$ cat src/rtl/pipe_ctl.sv
// Pipeline sequencer for the five-stage core: stall/clear control for IF, ID, EX and MEM.
// Ports: clk/clr (async active-high reset), ID source operands, EX dest info, multi/branch/mem-busy
//        hazard sources in; per-stage stall and clr, busy flag and saturating stall counter out.
// Stall/clr outputs are combinational (same-cycle effect); o_perf_stalls is registered.

`ifndef REG_IDX_W
`define REG_IDX_W 5
`endif
`ifndef DEST_SRC_W
`define DEST_SRC_W 2
`endif
`ifndef DEST_SRC_NONE
`define DEST_SRC_NONE 2'd0
`endif
`ifndef DEST_SRC_ALU
`define DEST_SRC_ALU 2'd1
`endif
`ifndef DEST_SRC_MEM
`define DEST_SRC_MEM 2'd2
`endif

module pipe_ctl #(
    parameter int FLUSH_CYCLES = 1,
    parameter int MULTI_CYCLES = 4,
    parameter int PERF_W       = 16
) (
    input  logic                   clk,
    input  logic                   clr,
    input  logic [`REG_IDX_W-1:0]  i_id_rs1,
    input  logic [`REG_IDX_W-1:0]  i_id_rs2,
    input  logic                   i_id_rs1_used,
    input  logic                   i_id_rs2_used,
    input  logic [`DEST_SRC_W-1:0] i_ex_dest_src,
    input  logic [`REG_IDX_W-1:0]  i_ex_dest_reg,
    input  logic                   i_ex_multi,
    input  logic                   i_branch_taken,
    input  logic                   i_mem_busy,
    output logic                   o_if_stall,
    output logic                   o_id_stall,
    output logic                   o_ex_stall,
    output logic                   o_mem_stall,
    output logic                   o_id_clr,
    output logic                   o_ex_clr,
    output logic                   o_mem_clr,
    output logic                   o_busy,
    output logic [PERF_W-1:0]      o_perf_stalls
);

    typedef enum logic [1:0] {
        RUN   = 2'd0,
        FLUSH = 2'd1,
        MULTI = 2'd2
    } state_t;

    // Counter reload values. The cycle in which the event is detected is
    // already the first cycle of the sequence, and the cycle with cnt==0 is
    // the last one, hence the "-2".
    localparam int FLUSH_LOAD_I = (FLUSH_CYCLES > 1) ? FLUSH_CYCLES - 2 : 0;
    localparam int MULTI_LOAD_I = (MULTI_CYCLES > 1) ? MULTI_CYCLES - 2 : 0;
    localparam logic [3:0] FLUSH_LOAD = FLUSH_LOAD_I[3:0];
    localparam logic [3:0] MULTI_LOAD = MULTI_LOAD_I[3:0];
    localparam bit FLUSH_MULTI = (FLUSH_CYCLES > 1);

    state_t            state;
    logic [3:0]        cnt;
    logic              br_pend;
    logic              multi_skip;   // blocks re-entry on the cycle after MULTI completes
    logic [PERF_W-1:0] perf;

    logic load_use;
    logic rs1_hit;
    logic rs2_hit;
    logic multi_go;
    logic branch_go;

    // Load-use: EX is a load whose result the ID instruction needs next cycle.
    // x0 is hardwired to zero so it never carries a dependency.
    assign rs1_hit  = i_id_rs1_used && (i_id_rs1 == i_ex_dest_reg);
    assign rs2_hit  = i_id_rs2_used && (i_id_rs2 == i_ex_dest_reg);
    assign load_use = (i_ex_dest_src == `DEST_SRC_MEM) &&
                      (i_ex_dest_reg != '0) &&
                      (rs1_hit || rs2_hit);

    assign multi_go = i_ex_multi && !multi_skip;

    // A branch (live or parked during a memory wait) is acted on in any state
    // except MULTI, where the branch input is ignored.
    assign branch_go = (state != MULTI) && (i_branch_taken || br_pend);

    // ------------------------------------------------------------------
    // Combinational stall / clear decode, in priority order:
    // reset > mem wait > branch > multi > load-use.
    // ------------------------------------------------------------------
    always_comb begin
        o_if_stall  = 1'b0;
        o_id_stall  = 1'b0;
        o_ex_stall  = 1'b0;
        o_mem_stall = 1'b0;
        o_id_clr    = 1'b0;
        o_ex_clr    = 1'b0;
        o_mem_clr   = 1'b0;

        if (clr) begin
            // Bubbles are loaded into ID/EX/MEM while reset is held.
            o_id_clr  = 1'b1;
            o_ex_clr  = 1'b1;
            o_mem_clr = 1'b1;
        end else if (i_mem_busy) begin
            o_if_stall  = 1'b1;
            o_id_stall  = 1'b1;
            o_ex_stall  = 1'b1;
            o_mem_stall = 1'b1;
        end else if (branch_go) begin
            o_id_clr = 1'b1;
            o_ex_clr = 1'b1;
        end else begin
            case (state)
                FLUSH: begin
                    o_id_clr = 1'b1;
                    o_ex_clr = 1'b1;
                end
                MULTI: begin
                    // EX holds the op; MEM gets bubbles meanwhile.
                    o_if_stall = 1'b1;
                    o_id_stall = 1'b1;
                    o_ex_stall = 1'b1;
                    o_mem_clr  = 1'b1;
                end
                default: begin
                    if (multi_go) begin
                        o_if_stall = 1'b1;
                        o_id_stall = 1'b1;
                        o_ex_stall = 1'b1;
                        o_mem_clr  = 1'b1;
                    end else if (load_use) begin
                        // Hold IF/ID one cycle and let a bubble into EX while
                        // the load moves on to MEM.
                        o_if_stall = 1'b1;
                        o_id_stall = 1'b1;
                        o_ex_clr   = 1'b1;
                    end
                end
            endcase
        end
    end

    assign o_busy        = !clr && ((state != RUN) || br_pend);
    assign o_perf_stalls = perf;

    // ------------------------------------------------------------------
    // State machine, pending-branch flag and stall counter.
    // ------------------------------------------------------------------
    always_ff @(posedge clk or posedge clr) begin
        if (clr) begin
            state      <= RUN;
            cnt        <= '0;
            br_pend    <= 1'b0;
            multi_skip <= 1'b0;
            perf       <= '0;
        end else begin
            if (o_if_stall && (perf != {PERF_W{1'b1}})) begin
                perf <= perf + 1'b1;
            end

            if (i_mem_busy) begin
                // Everything freezes; a branch resolved now is remembered and
                // its flush issued on the first cycle memory is ready.
                if (i_branch_taken && (state != MULTI)) begin
                    br_pend <= 1'b1;
                end
            end else if (branch_go) begin
                br_pend    <= 1'b0;
                multi_skip <= 1'b0;
                if (FLUSH_MULTI) begin
                    state <= FLUSH;
                    cnt   <= FLUSH_LOAD;
                end else begin
                    state <= RUN;
                    cnt   <= '0;
                end
            end else begin
                case (state)
                    FLUSH: begin
                        if (cnt == '0) begin
                            state <= RUN;
                        end else begin
                            cnt <= cnt - 1'b1;
                        end
                    end
                    MULTI: begin
                        if (cnt == '0) begin
                            state      <= RUN;
                            multi_skip <= 1'b1;
                        end else begin
                            cnt <= cnt - 1'b1;
                        end
                    end
                    default: begin
                        multi_skip <= 1'b0;
                        if (multi_go) begin
                            state <= MULTI;
                            cnt   <= MULTI_LOAD;
                        end
                    end
                endcase
            end
        end
    end

endmodule

$ cat config.mk
export PLATFORM = ihp-sg13g2
export DESIGN_NAME = pipe_ctl
export DESIGN_NICKNAME = d
export VERILOG_FILES = /design/src/rtl/pipe_ctl.sv
export SDC_FILE = /design/constraint.sdc
export NUM_CORES = 1
export LEC_CHECK = 0
export ABC_AREA = 0
export BUFFER_PORTS_ARGS = -buffer_cell sg13g2_buf_2
export CORE_MARGIN = 20
export CORE_UTILIZATION = 44
export DETAILED_ROUTE_END_ITERATION = 8
export PLACE_DENSITY = 0.71
export SKIP_LAST_GASP = 1
export SYNTH_ARGS = -nofsm -noshare
export SYNTH_HDL_FRONTEND = slang
export SYNTH_SLANG_ARGS = --single-unit
$ cat constraint.sdc
create_clock -name clk -period 3.7 [get_ports clk]
set_input_delay 0.74 -clock clk [delete_from_list [all_inputs] [get_ports clk]]
set_output_delay 0.74 -clock clk [all_outputs]
set_load 0.005 [all_outputs]
==> results of run 1 <==
[worst max-delay path by stage]
stage	to	slack, ns	cells past startpoint
2_1_floorplan	o_if_stall	1.47	7
3_3_place_gp	o_if_stall	1.45	6
3_5_place_dp	o_if_stall	1.42	6
4_1_cts	o_if_stall	1.42	6
5_1_grt	o_if_stall	1.35	6
6_report	o_id_stall	1.44	6
[state kept, by name (all words and copies together) (netlist names)]
signal	flops
o_perf_stalls	16
cnt	4
state	1
multi_skip	1
br_pend	1
[cells by family (layout without fill, tap and decap cells)]
kind of cell | after synthesis | after routing | synth area share (%)
simple gates | 57 | 57 | 23.0
xor+xnor | 23 | 23 | 14.1
flops | 23 | 23 | 47.6
compound gates | 20 | 20 | 8.13
buf+inv | 15 | 70 | 5.60
mux | 2 | 2 | 1.53
[power groups by stage]
stage	combinational (µW)	clock (µW)	sequential [µW]
finish	170	103	452
detailed placement	171	0	457
CTS	172	106	452
floorplan	108	0	448
global route	191	115	458
global placement	166	0	454
[placed cells by master, fill, tap and decap left out]
cell type	n
buf_2	47
dfrbpq_1	23
xnor2_1	15
nand4_1	11
inv_1	10
o21ai_1	10
and2_1	10
xor2_1	8
buf_1	8
nor2_1	6
a21oi_1	6
nand3_1	6
nand2_1	6
nor4_1	5
buf_4	5
nand2b_1	3
nor3_1	2
a22oi_1	2
or2_1	2
a21o_1	2
and4_1	2
and3_1	2
mux2_1	2
and2_2	1
nor2b_1	1
[routing by layer]
metal	routed length [µm]	vias to the layer above
Metal3	2070	9
Metal2	2600	488
Metal5	0	-
Metal1	-	611
Metal4	33	0
[worst register-to-register path, delay by kind of cell, from the launching register on]
kind / cells / stage delay, ns
simple gates: 3 / 0.43
flops: 1 / 0.20
mux: 1 / 0.16
compound gates: 2 / 0.32
buf+inv: 2 / 0.38
[per-stage QoR]
step	utilization, %	setup WS (ns)
2_1_floorplan	-	1.47
3_3_place_gp	55.7	1.45
3_5_place_dp	55.7	1.42
4_1_cts	57.3	1.42
5_1_grt	57.3	1.35
6_report	57.3	1.44
[final cells by class]
cell class              count  area, µm²  area share [%]
repair buffers             55        484            17.0
multi-input cells         102       1110            38.9
flip-flops and latches     23       1130            39.6
clock buffers               5       72.6            2.55
inverters                   9       49.0            1.72
clock inverters             1       5.44           0.191
==> flow_metrics.env, run 1 <==
export IMPL_outcome="finished clean"
export IMPL_ys_flop_type="dfrbpq_1"
export IMPL_min_to="cnt[3]$_DFFE_PP0P_"
export IMPL_cts_buffers=5
export IMPL_rr_endpoint="o_perf_stalls[14]$_DFFE_PP0P_"
export IMPL_r2r_cells=8
export IMPL_ios=48
export IMPL_hold_violations=0
export IMPL_grt_busiest_layer="Metal2"
export IMPL_finalSetupViolCount=0
export IMPL_drv_fanout=0
export IMPL_postCtsSetupBuffers=0
export IMPL_ant_nets=0
export IMPL_period_share_pct=61.0
export IMPL_p_leak_uw=0.147
export IMPL_synth_seq_cells=23
export IMPL_clk_latency_ns=0.19
export IMPL_max_slew_margin_rel_pct=89.3
export IMPL_synth_area_leaders="dfrbpq_1 (48%), xnor2_1 (9.2%), nand4_1 (5.1%)"
export IMPL_clk_pin_slew_ns=0.05
export IMPL_coreArea_um2=4960
export IMPL_grt_antenna_before_repair=0
export IMPL_hold_start="cnt[3]$_DFFE_PP0P_"
export IMPL_critPathRequiredTime_ns=2.96
export IMPL_cp_top_family="compound AO/OA/AOI/OAI gates"
export IMPL_track_usage_pct=5.24
export IMPL_yosysTopAreaCell="dfrbpq_1"
export IMPL_hold_buffers=0
export IMPL_tap_cells=0
export IMPL_tns_ns=0
export IMPL_synth_nets=164
export IMPL_n_antenna_cell=0
export IMPL_placedCellCount=189
export IMPL_period_needed_ns=2.26
export IMPL_grtUsagemetal4_pct=0
export IMPL_synth_top_area_share_pct=47.6
export IMPL_p_int_uw=549
export IMPL_dpl_cell_area_um2=2770
export IMPL_start_util_pct=47.7
export IMPL_synth_top_cells_by_count="dfrbpq_1 (23), xnor2_1 (15), nand4_1 (11)"
export IMPL_via_per_inst=5.68
export IMPL_tightest_slew_ns=0.269
export IMPL_fillers=278
export IMPL_clockPowerShare_pct=14.2
export IMPL_rows=18
export IMPL_whs_path_depth=1
export IMPL_first_global_vias=1157
export IMPL_endpoint_kind="primary output"
export IMPL_drv_slew=0
export IMPL_cp_cell_sequence="buf_2, xor2_1, nor4_1, a22oi_1, o21ai_1, buf_2"
export IMPL_rsz0062_at_grt="no"
export IMPL_cts_tree="built"
export IMPL_slowest_stage="o21ai_1"
export IMPL_path_buf_inv=2
export IMPL_critical_path_max_fanout=3
export IMPL_fmax_mhz=443
export IMPL_ys_seq_area_share_pct=47.6
export IMPL_power_uw=725
export IMPL_seqPwrFrac_pct=62.4
export IMPL_clkSinkCount=23
export IMPL_die_w_um=113
export IMPL_finalWeightedCongestion=0.603
export IMPL_clock_skew_ns=0.00720
export IMPL_synth_area_um2=2370
export IMPL_fin_area_um2=2840
export IMPL_slowest_delay_ns=0.18
export IMPL_critPathKind="input pin to primary output"
export IMPL_clock_path_buffers=2
export IMPL_routedWlPerCell_um=24.2
export IMPL_grt_ovfl_total=0
export IMPL_first_iter_violations=43
export IMPL_crit_arrival_ns=1.52
export IMPL_nNetsFinal=220
export IMPL_grt_max_degree=9
export IMPL_ir_drop_mv=1.23
export IMPL_ctsResizeCount=0
export IMPL_worst_path_most_repeated_cell="buf_2"
export IMPL_drc_errors=0
export IMPL_dp_final_hpwl_um=3930
export IMPL_first_pass_iters=3
export IMPL_syn_instance_count=140
export IMPL_r2r_slack_ns=2.10
export IMPL_syn_area_per_cell_um2=16.9
export IMPL_final_cells=195
export IMPL_synth_distinct_cells=26
export IMPL_sw_frac_of_total_pct=24.3
export IMPL_layout_drive_gt1_share_pct=27.2
export IMPL_use_metal2_pct=13.3
export IMPL_htreeDepth=2
export IMPL_grt_util_metal3_pct=8.27
export IMPL_dieArea_um2=12800
export IMPL_area_delta_synth_final_pct=20.2
export IMPL_synth_most_common_cell="dfrbpq_1"
export IMPL_cap_viol_max_count=0
export IMPL_powerDensity_nw_per_um2=255
export IMPL_p_switching_uw=176
export IMPL_vias=1108
export IMPL_grt_pass1_wl_um=7250
export IMPL_holdWs_ns=0.279
export IMPL_reg2reg_from="br_pend$_DFFE_PP0P_"
export IMPL_hold_path_class="register to register"
export IMPL_routed_wl_um=4710
export IMPL_start_kind="input pin"
export IMPL_yosys_warnings=1
export IMPL_io_buffers=47
export IMPL_cp_startpoint="i_ex_dest_reg[4]"
export IMPL_cts_root_buf="buf_4"
export IMPL_fp_dieH_um=113
export IMPL_pwr_share_comb_pct=23.4
Note: power is estimated with default switching activity, not from simulation.
==> run 2, diff against run 1 <==
clock period = 2.1 ns   (was 3.7 ns; I/O delays follow)
==> flow_metrics.env, run 2 (same netlist as run 1, synthesis figures left out) <==
export IMPL_outcome="finished clean"
export IMPL_dieArea_um2=12800
export IMPL_drc_errors=0
export IMPL_hold_buffers=0
export IMPL_first_iter_violations=54
export IMPL_hold_violations=0
export IMPL_slowest_stage="o21ai_1"
export IMPL_layout_commonest_cell="buf_2"
export IMPL_final_util_pct=57.5
export IMPL_endpoint_kind="primary output"
export IMPL_critPathKind="input pin to primary output"
export IMPL_clkSinkCount=23
export IMPL_cts_tree="built"
export IMPL_grt_pass1_wl_um=7600
export IMPL_largest_reg_flops=16
export IMPL_layout_common_cells="buf_2 (48), dfrbpq_1 (23), xnor2_1 (15), nand4_1 (11)"
export IMPL_ctsResizeCount=0
export IMPL_final_cells=196
export IMPL_routedWlPerCell_um=25.0
export IMPL_reg2reg_from="o_perf_stalls[9]$_DFFE_PP0P_"
export IMPL_p_leak_uw=0.147
export IMPL_clockPowerShare_pct=14.2
export IMPL_tightest_slew_ns=0.340
export IMPL_first_pass_iters=4
export IMPL_crit_arrival_ns=1.40
export IMPL_slowest_delay_ns=0.31
export IMPL_period_share_pct=86.4
export IMPL_metal4_length_um=67
export IMPL_p_int_uw=968
export IMPL_metal3_length_um=2110
export IMPL_clk_pin_slew_ns=0.04
export IMPL_via_per_inst=5.92
export IMPL_ir_drop_mv=3.43
export IMPL_cp_top_family="compound AO/OA/AOI/OAI gates"
export IMPL_routed_wl_um=4900
export IMPL_finalWeightedCongestion=0.618
export IMPL_clk_latency_ns=0.19
export IMPL_ant_nets=0
export IMPL_io_buffers=47
export IMPL_cts_buffers=5
export IMPL_placedCellCount=190
export IMPL_power_uw=1280
export IMPL_start_util_pct=47.7
export IMPL_p_switching_uw=312
export IMPL_layout_drive_gt1_share_pct=27.6
export IMPL_tns_ns=0
export IMPL_area_delta_synth_final_pct=20.6
export IMPL_start_kind="input pin"
export IMPL_fp_dieH_um=113
export IMPL_nNetsFinal=221
export IMPL_rsz0062_at_grt="no"
export IMPL_sw_frac_of_total_pct=24.4
export IMPL_top_layer_used="Metal4"
export IMPL_fmax_mhz=551
export IMPL_die_w_um=113
export IMPL_clock_path_buffers=2
export IMPL_ios=48
export IMPL_pwr_share_comb_pct=23.6
export IMPL_rr_endpoint="o_perf_stalls[7]$_DFFE_PP0P_"
export IMPL_finalSetupViolCount=0
export IMPL_path_buf_inv=2
export IMPL_max_slew_margin_rel_pct=86.4
export IMPL_postCtsSetupBuffers=0
export IMPL_drv_fanout=0
export IMPL_wl_metal2_um=2730
export IMPL_cts_root_buf="buf_4"
export IMPL_n_antenna_cell=0
export IMPL_htreeDepth=2
export IMPL_setup_ws_ns=0.285
export IMPL_coreArea_um2=4960
export IMPL_dp_slack_ns=0.261
export IMPL_grt_ovfl_total=0
export IMPL_worst_path_most_repeated_cell="buf_2"
export IMPL_r2r_cells=7
export IMPL_cp_depth=6
export IMPL_seqPwrFrac_pct=62.1
export IMPL_clock_skew_ns=0.00363
export IMPL_r2r_slack_ns=0.55
export IMPL_cp_startpoint="i_ex_dest_reg[0]"
export IMPL_period_needed_ns=1.82
export IMPL_rows=18
export IMPL_hold_path_class="register to register"
export IMPL_track_usage_pct=5.55
export IMPL_dp_final_hpwl_um=4120
export IMPL_critical_path_max_fanout=7
export IMPL_vias=1160
export IMPL_cap_viol_max_count=0
export IMPL_powerDensity_nw_per_um2=449
export IMPL_grt_antenna_before_repair=0
export IMPL_cp_cell_sequence="buf_2, xor2_1, nor4_1, a22oi_1, o21ai_1, buf_2"
export IMPL_first_global_vias=1172
export IMPL_grt_max_degree=9
export IMPL_tap_cells=0
export IMPL_critPathRequiredTime_ns=1.68
export IMPL_cp_endpoint="o_id_stall"
export IMPL_drv_slew=0
export IMPL_fillers=272
==> run 2: area by class of cell <==
cell class	count	area, µm²	area share, %
inverters	9	49.0	1.72
clock buffers	5	72.6	2.54
repair buffers	56	494	17.3
multi-input cells	102	1110	38.8
flip-flops and latches	23	1130	39.5
clock inverters	1	5.44	0.191
==> run 2: power groups by stage <==
stage / Combinational [µW] / Sequential (µW) / Clock, µW
floorplan: 190 / 789 / 0
global placement: 294 / 801 / 0
detailed placement: 309 / 802 / 0
CTS: 307 / 796 / 188
global route: 340 / 808 / 208
finish: 303 / 796 / 182
==> run 2: per-stage QoR <==
step	hold WS (ns)	area [µm²]
CTS	0.282	2850
global placement	0.268	2780
detailed placement	0.267	2780
finish	0.284	2850
global route	0.292	2850
floorplan	0.255	2370
==> run 2: metal layers <==
metal | up-vias | track usage, %
Metal5 | - | 0
Metal1 | 615 | -
Metal3 | 20 | 8.47
Metal4 | 0 | 0
Metal2 | 525 | 14.5
==> run 2: worst min path at each step <==
stage | cells after the start | endpoint | slack (ns) | startpoint
floorplan | 1 | cnt[3]$_DFFE_PP0P_ | 0.26 | cnt[3]$_DFFE_PP0P_
global placement | 1 | cnt[3]$_DFFE_PP0P_ | 0.27 | cnt[3]$_DFFE_PP0P_
detailed placement | 1 | cnt[3]$_DFFE_PP0P_ | 0.27 | cnt[3]$_DFFE_PP0P_
CTS | 1 | cnt[3]$_DFFE_PP0P_ | 0.28 | cnt[3]$_DFFE_PP0P_
global route | 1 | cnt[3]$_DFFE_PP0P_ | 0.29 | cnt[3]$_DFFE_PP0P_
finish | 1 | cnt[3]$_DFFE_PP0P_ | 0.28 | cnt[3]$_DFFE_PP0P_
==> run 3, diff against run 2 <==
CTS_CLUSTER_SIZE = 4   (was unset)
PLACE_DENSITY = unset   (was 0.71)
PLACE_DENSITY_LB_ADDON = 0.2   (was unset)
==> flow_metrics.env, run 3 (same netlist as run 1, synthesis figures left out) <==
export IMPL_tap_cells=0
export IMPL_hold_buffers=0
export IMPL_rsz0062_at_grt="no"
export IMPL_postCtsSetupBuffers=0
export IMPL_seqPwrFrac_pct=62.9
export IMPL_worst_path_most_repeated_cell="buf_2"
export IMPL_cap_viol_max_count=0
export IMPL_finalSetupViolCount=0
export IMPL_layout_commonest_cell="buf_2"
export IMPL_power_uw=1270
export IMPL_start_util_pct=47.7
export IMPL_cp_cell_sequence="buf_2, or2_1, a21oi_1, nand4_1, o21ai_1, buf_2"
export IMPL_metal4_length_um=57
export IMPL_first_global_vias=1152
export IMPL_layout_common_cells="buf_2 (47), dfrbpq_1 (23), xnor2_1 (15), nand4_1 (11)"
export IMPL_cts_buffers=5
export IMPL_tightest_slew_ns=0.295
export IMPL_largest_reg_flops=16
export IMPL_start_kind="input pin"
export IMPL_first_pass_iters=4
export IMPL_metal3_length_um=2150
export IMPL_drc_errors=0
export IMPL_clock_skew_ns=0.00557
export IMPL_dp_final_hpwl_um=3770
export IMPL_dieArea_um2=12800
export IMPL_clockPowerShare_pct=13.9
export IMPL_p_leak_uw=0.150
export IMPL_area_delta_synth_final_pct=20.6
export IMPL_io_buffers=47
export IMPL_clk_pin_slew_ns=0.04
export IMPL_grt_max_degree=9
export IMPL_holdWs_ns=0.280
export IMPL_routedWlPerCell_um=23.1
export IMPL_crit_arrival_ns=1.25
export IMPL_rows=18
export IMPL_die_w_um=113
export IMPL_period_needed_ns=1.67
export IMPL_routed_wl_um=4520
export IMPL_fp_dieH_um=113
export IMPL_layout_drive_gt1_share_pct=27.0
export IMPL_ios=48
export IMPL_clkSinkCount=23
export IMPL_hold_violations=0
export IMPL_vias=1130
export IMPL_grt_antenna_before_repair=0
export IMPL_dp_slack_ns=0.336
export IMPL_slowest_delay_ns=0.21
export IMPL_fillers=267
export IMPL_pwr_share_comb_pct=23.2
export IMPL_first_iter_violations=16
export IMPL_hold_path_class="register to register"
export IMPL_n_antenna_cell=0
export IMPL_clock_path_buffers=2
export IMPL_tns_ns=0
export IMPL_coreArea_um2=4960
export IMPL_max_slew_margin_rel_pct=88.3
export IMPL_ant_nets=0
export IMPL_cts_tree="built"
export IMPL_path_buf_inv=2
export IMPL_ctsResizeCount=0
export IMPL_grt_ovfl_total=0
export IMPL_cts_root_buf="buf_4"
export IMPL_track_usage_pct=5.23
export IMPL_endpoint_kind="primary output"
export IMPL_powerDensity_nw_per_um2=446
export IMPL_sw_frac_of_total_pct=23.8
export IMPL_slowest_stage="o21ai_1"
export IMPL_ir_drop_mv=4.02
export IMPL_wl_metal2_um=2310
export IMPL_fmax_mhz=598
export IMPL_setup_ws_ns=0.429
export IMPL_critical_path_max_fanout=4
export IMPL_via_per_inst=5.77
export IMPL_outcome="finished clean"
export IMPL_finalWeightedCongestion=0.564
export IMPL_critPathKind="input pin to primary output"
export IMPL_grt_pass1_wl_um=7240
export IMPL_p_int_uw=968
export IMPL_nNetsFinal=221
export IMPL_drv_fanout=0
export IMPL_cp_top_family="compound AO/OA/AOI/OAI gates"
export IMPL_clk_latency_ns=0.19
export IMPL_drv_slew=0
export IMPL_period_share_pct=79.6
export IMPL_htreeDepth=2
export IMPL_critPathRequiredTime_ns=1.68
export IMPL_p_switching_uw=303
==> run 3: path summary, 6_finish.rpt <==
check                                                 to  cells past startpoint  slack (ns)           startpoint
max                                           o_if_stall                      6        0.43       i_branch_taken
min                                   cnt[3]$_DFFE_PP0P_                      1        0.28   cnt[3]$_DFFE_PP0P_
max reg2reg                o_perf_stalls[10]$_DFFE_PP0P_                      8        0.56  br_pend$_DFFE_PP0P_
min reg2reg                           cnt[3]$_DFFE_PP0P_                      1        0.28   cnt[3]$_DFFE_PP0P_
max in group asynchronous  o_perf_stalls[11]$_DFFE_PP0P_                      4        1.07                  clr
min in group asynchronous         multi_skip$_DFFE_PP0P_                      2        0.55                  clr
==> run 3: power by group through the flow <==
stage / Combinational, µW / Clock (µW) / Sequential [µW]
final: 295 / 176 / 800
after global routing: 335 / 199 / 810
after CTS: 301 / 183 / 799
after detailed placement: 299 / 0 / 806
after global placement: 293 / 0 / 802
after floorplan: 190 / 0 / 789
==> run 3: metal layers <==
metal | track usage, % | share of wire (%) | vias up
Metal4 | 0 | 1.3 | 0
Metal3 | 8.64 | 48 | 12
Metal5 | 0 | 0 | -
Metal1 | - | - | 615
Metal2 | 12.8 | 51 | 503
==> run 3: stage by stage <==
step | area [µm²] | util, % | cells
global placement | 2770 | 55.9 | 190
floorplan | 2370 | - | 140
detailed placement | 2770 | 55.9 | 190
finish | 2850 | 57.5 | 196
CTS | 2850 | 57.5 | 196
global route | 2850 | 57.5 | 196
==> run 3: layout make-up <==
| cell class | count | area (µm²) | area share (%) |
|---|---|---|---|
| multi-input combinational | 102 | 1110 | 38.8 |
| clock buffer | 5 | 72.6 | 2.54 |
| timing repair buffer | 56 | 492 | 17.2 |
| sequential | 23 | 1130 | 39.5 |
| clock inverter | 1 | 5.44 | 0.191 |
| inverter | 9 | 49.0 | 1.72 |
==> run 3: worst register-to-register path, stage by stage (launching register included) <==
cell and delay, ns:
dfrbpq_1 0.22, or2_1 0.14, a21oi_1 0.15, nand4_1 0.15
o21ai_1 0.21, buf_1 0.19, buf_1 0.13, nand4_1 0.13
xnor2_1 0.12
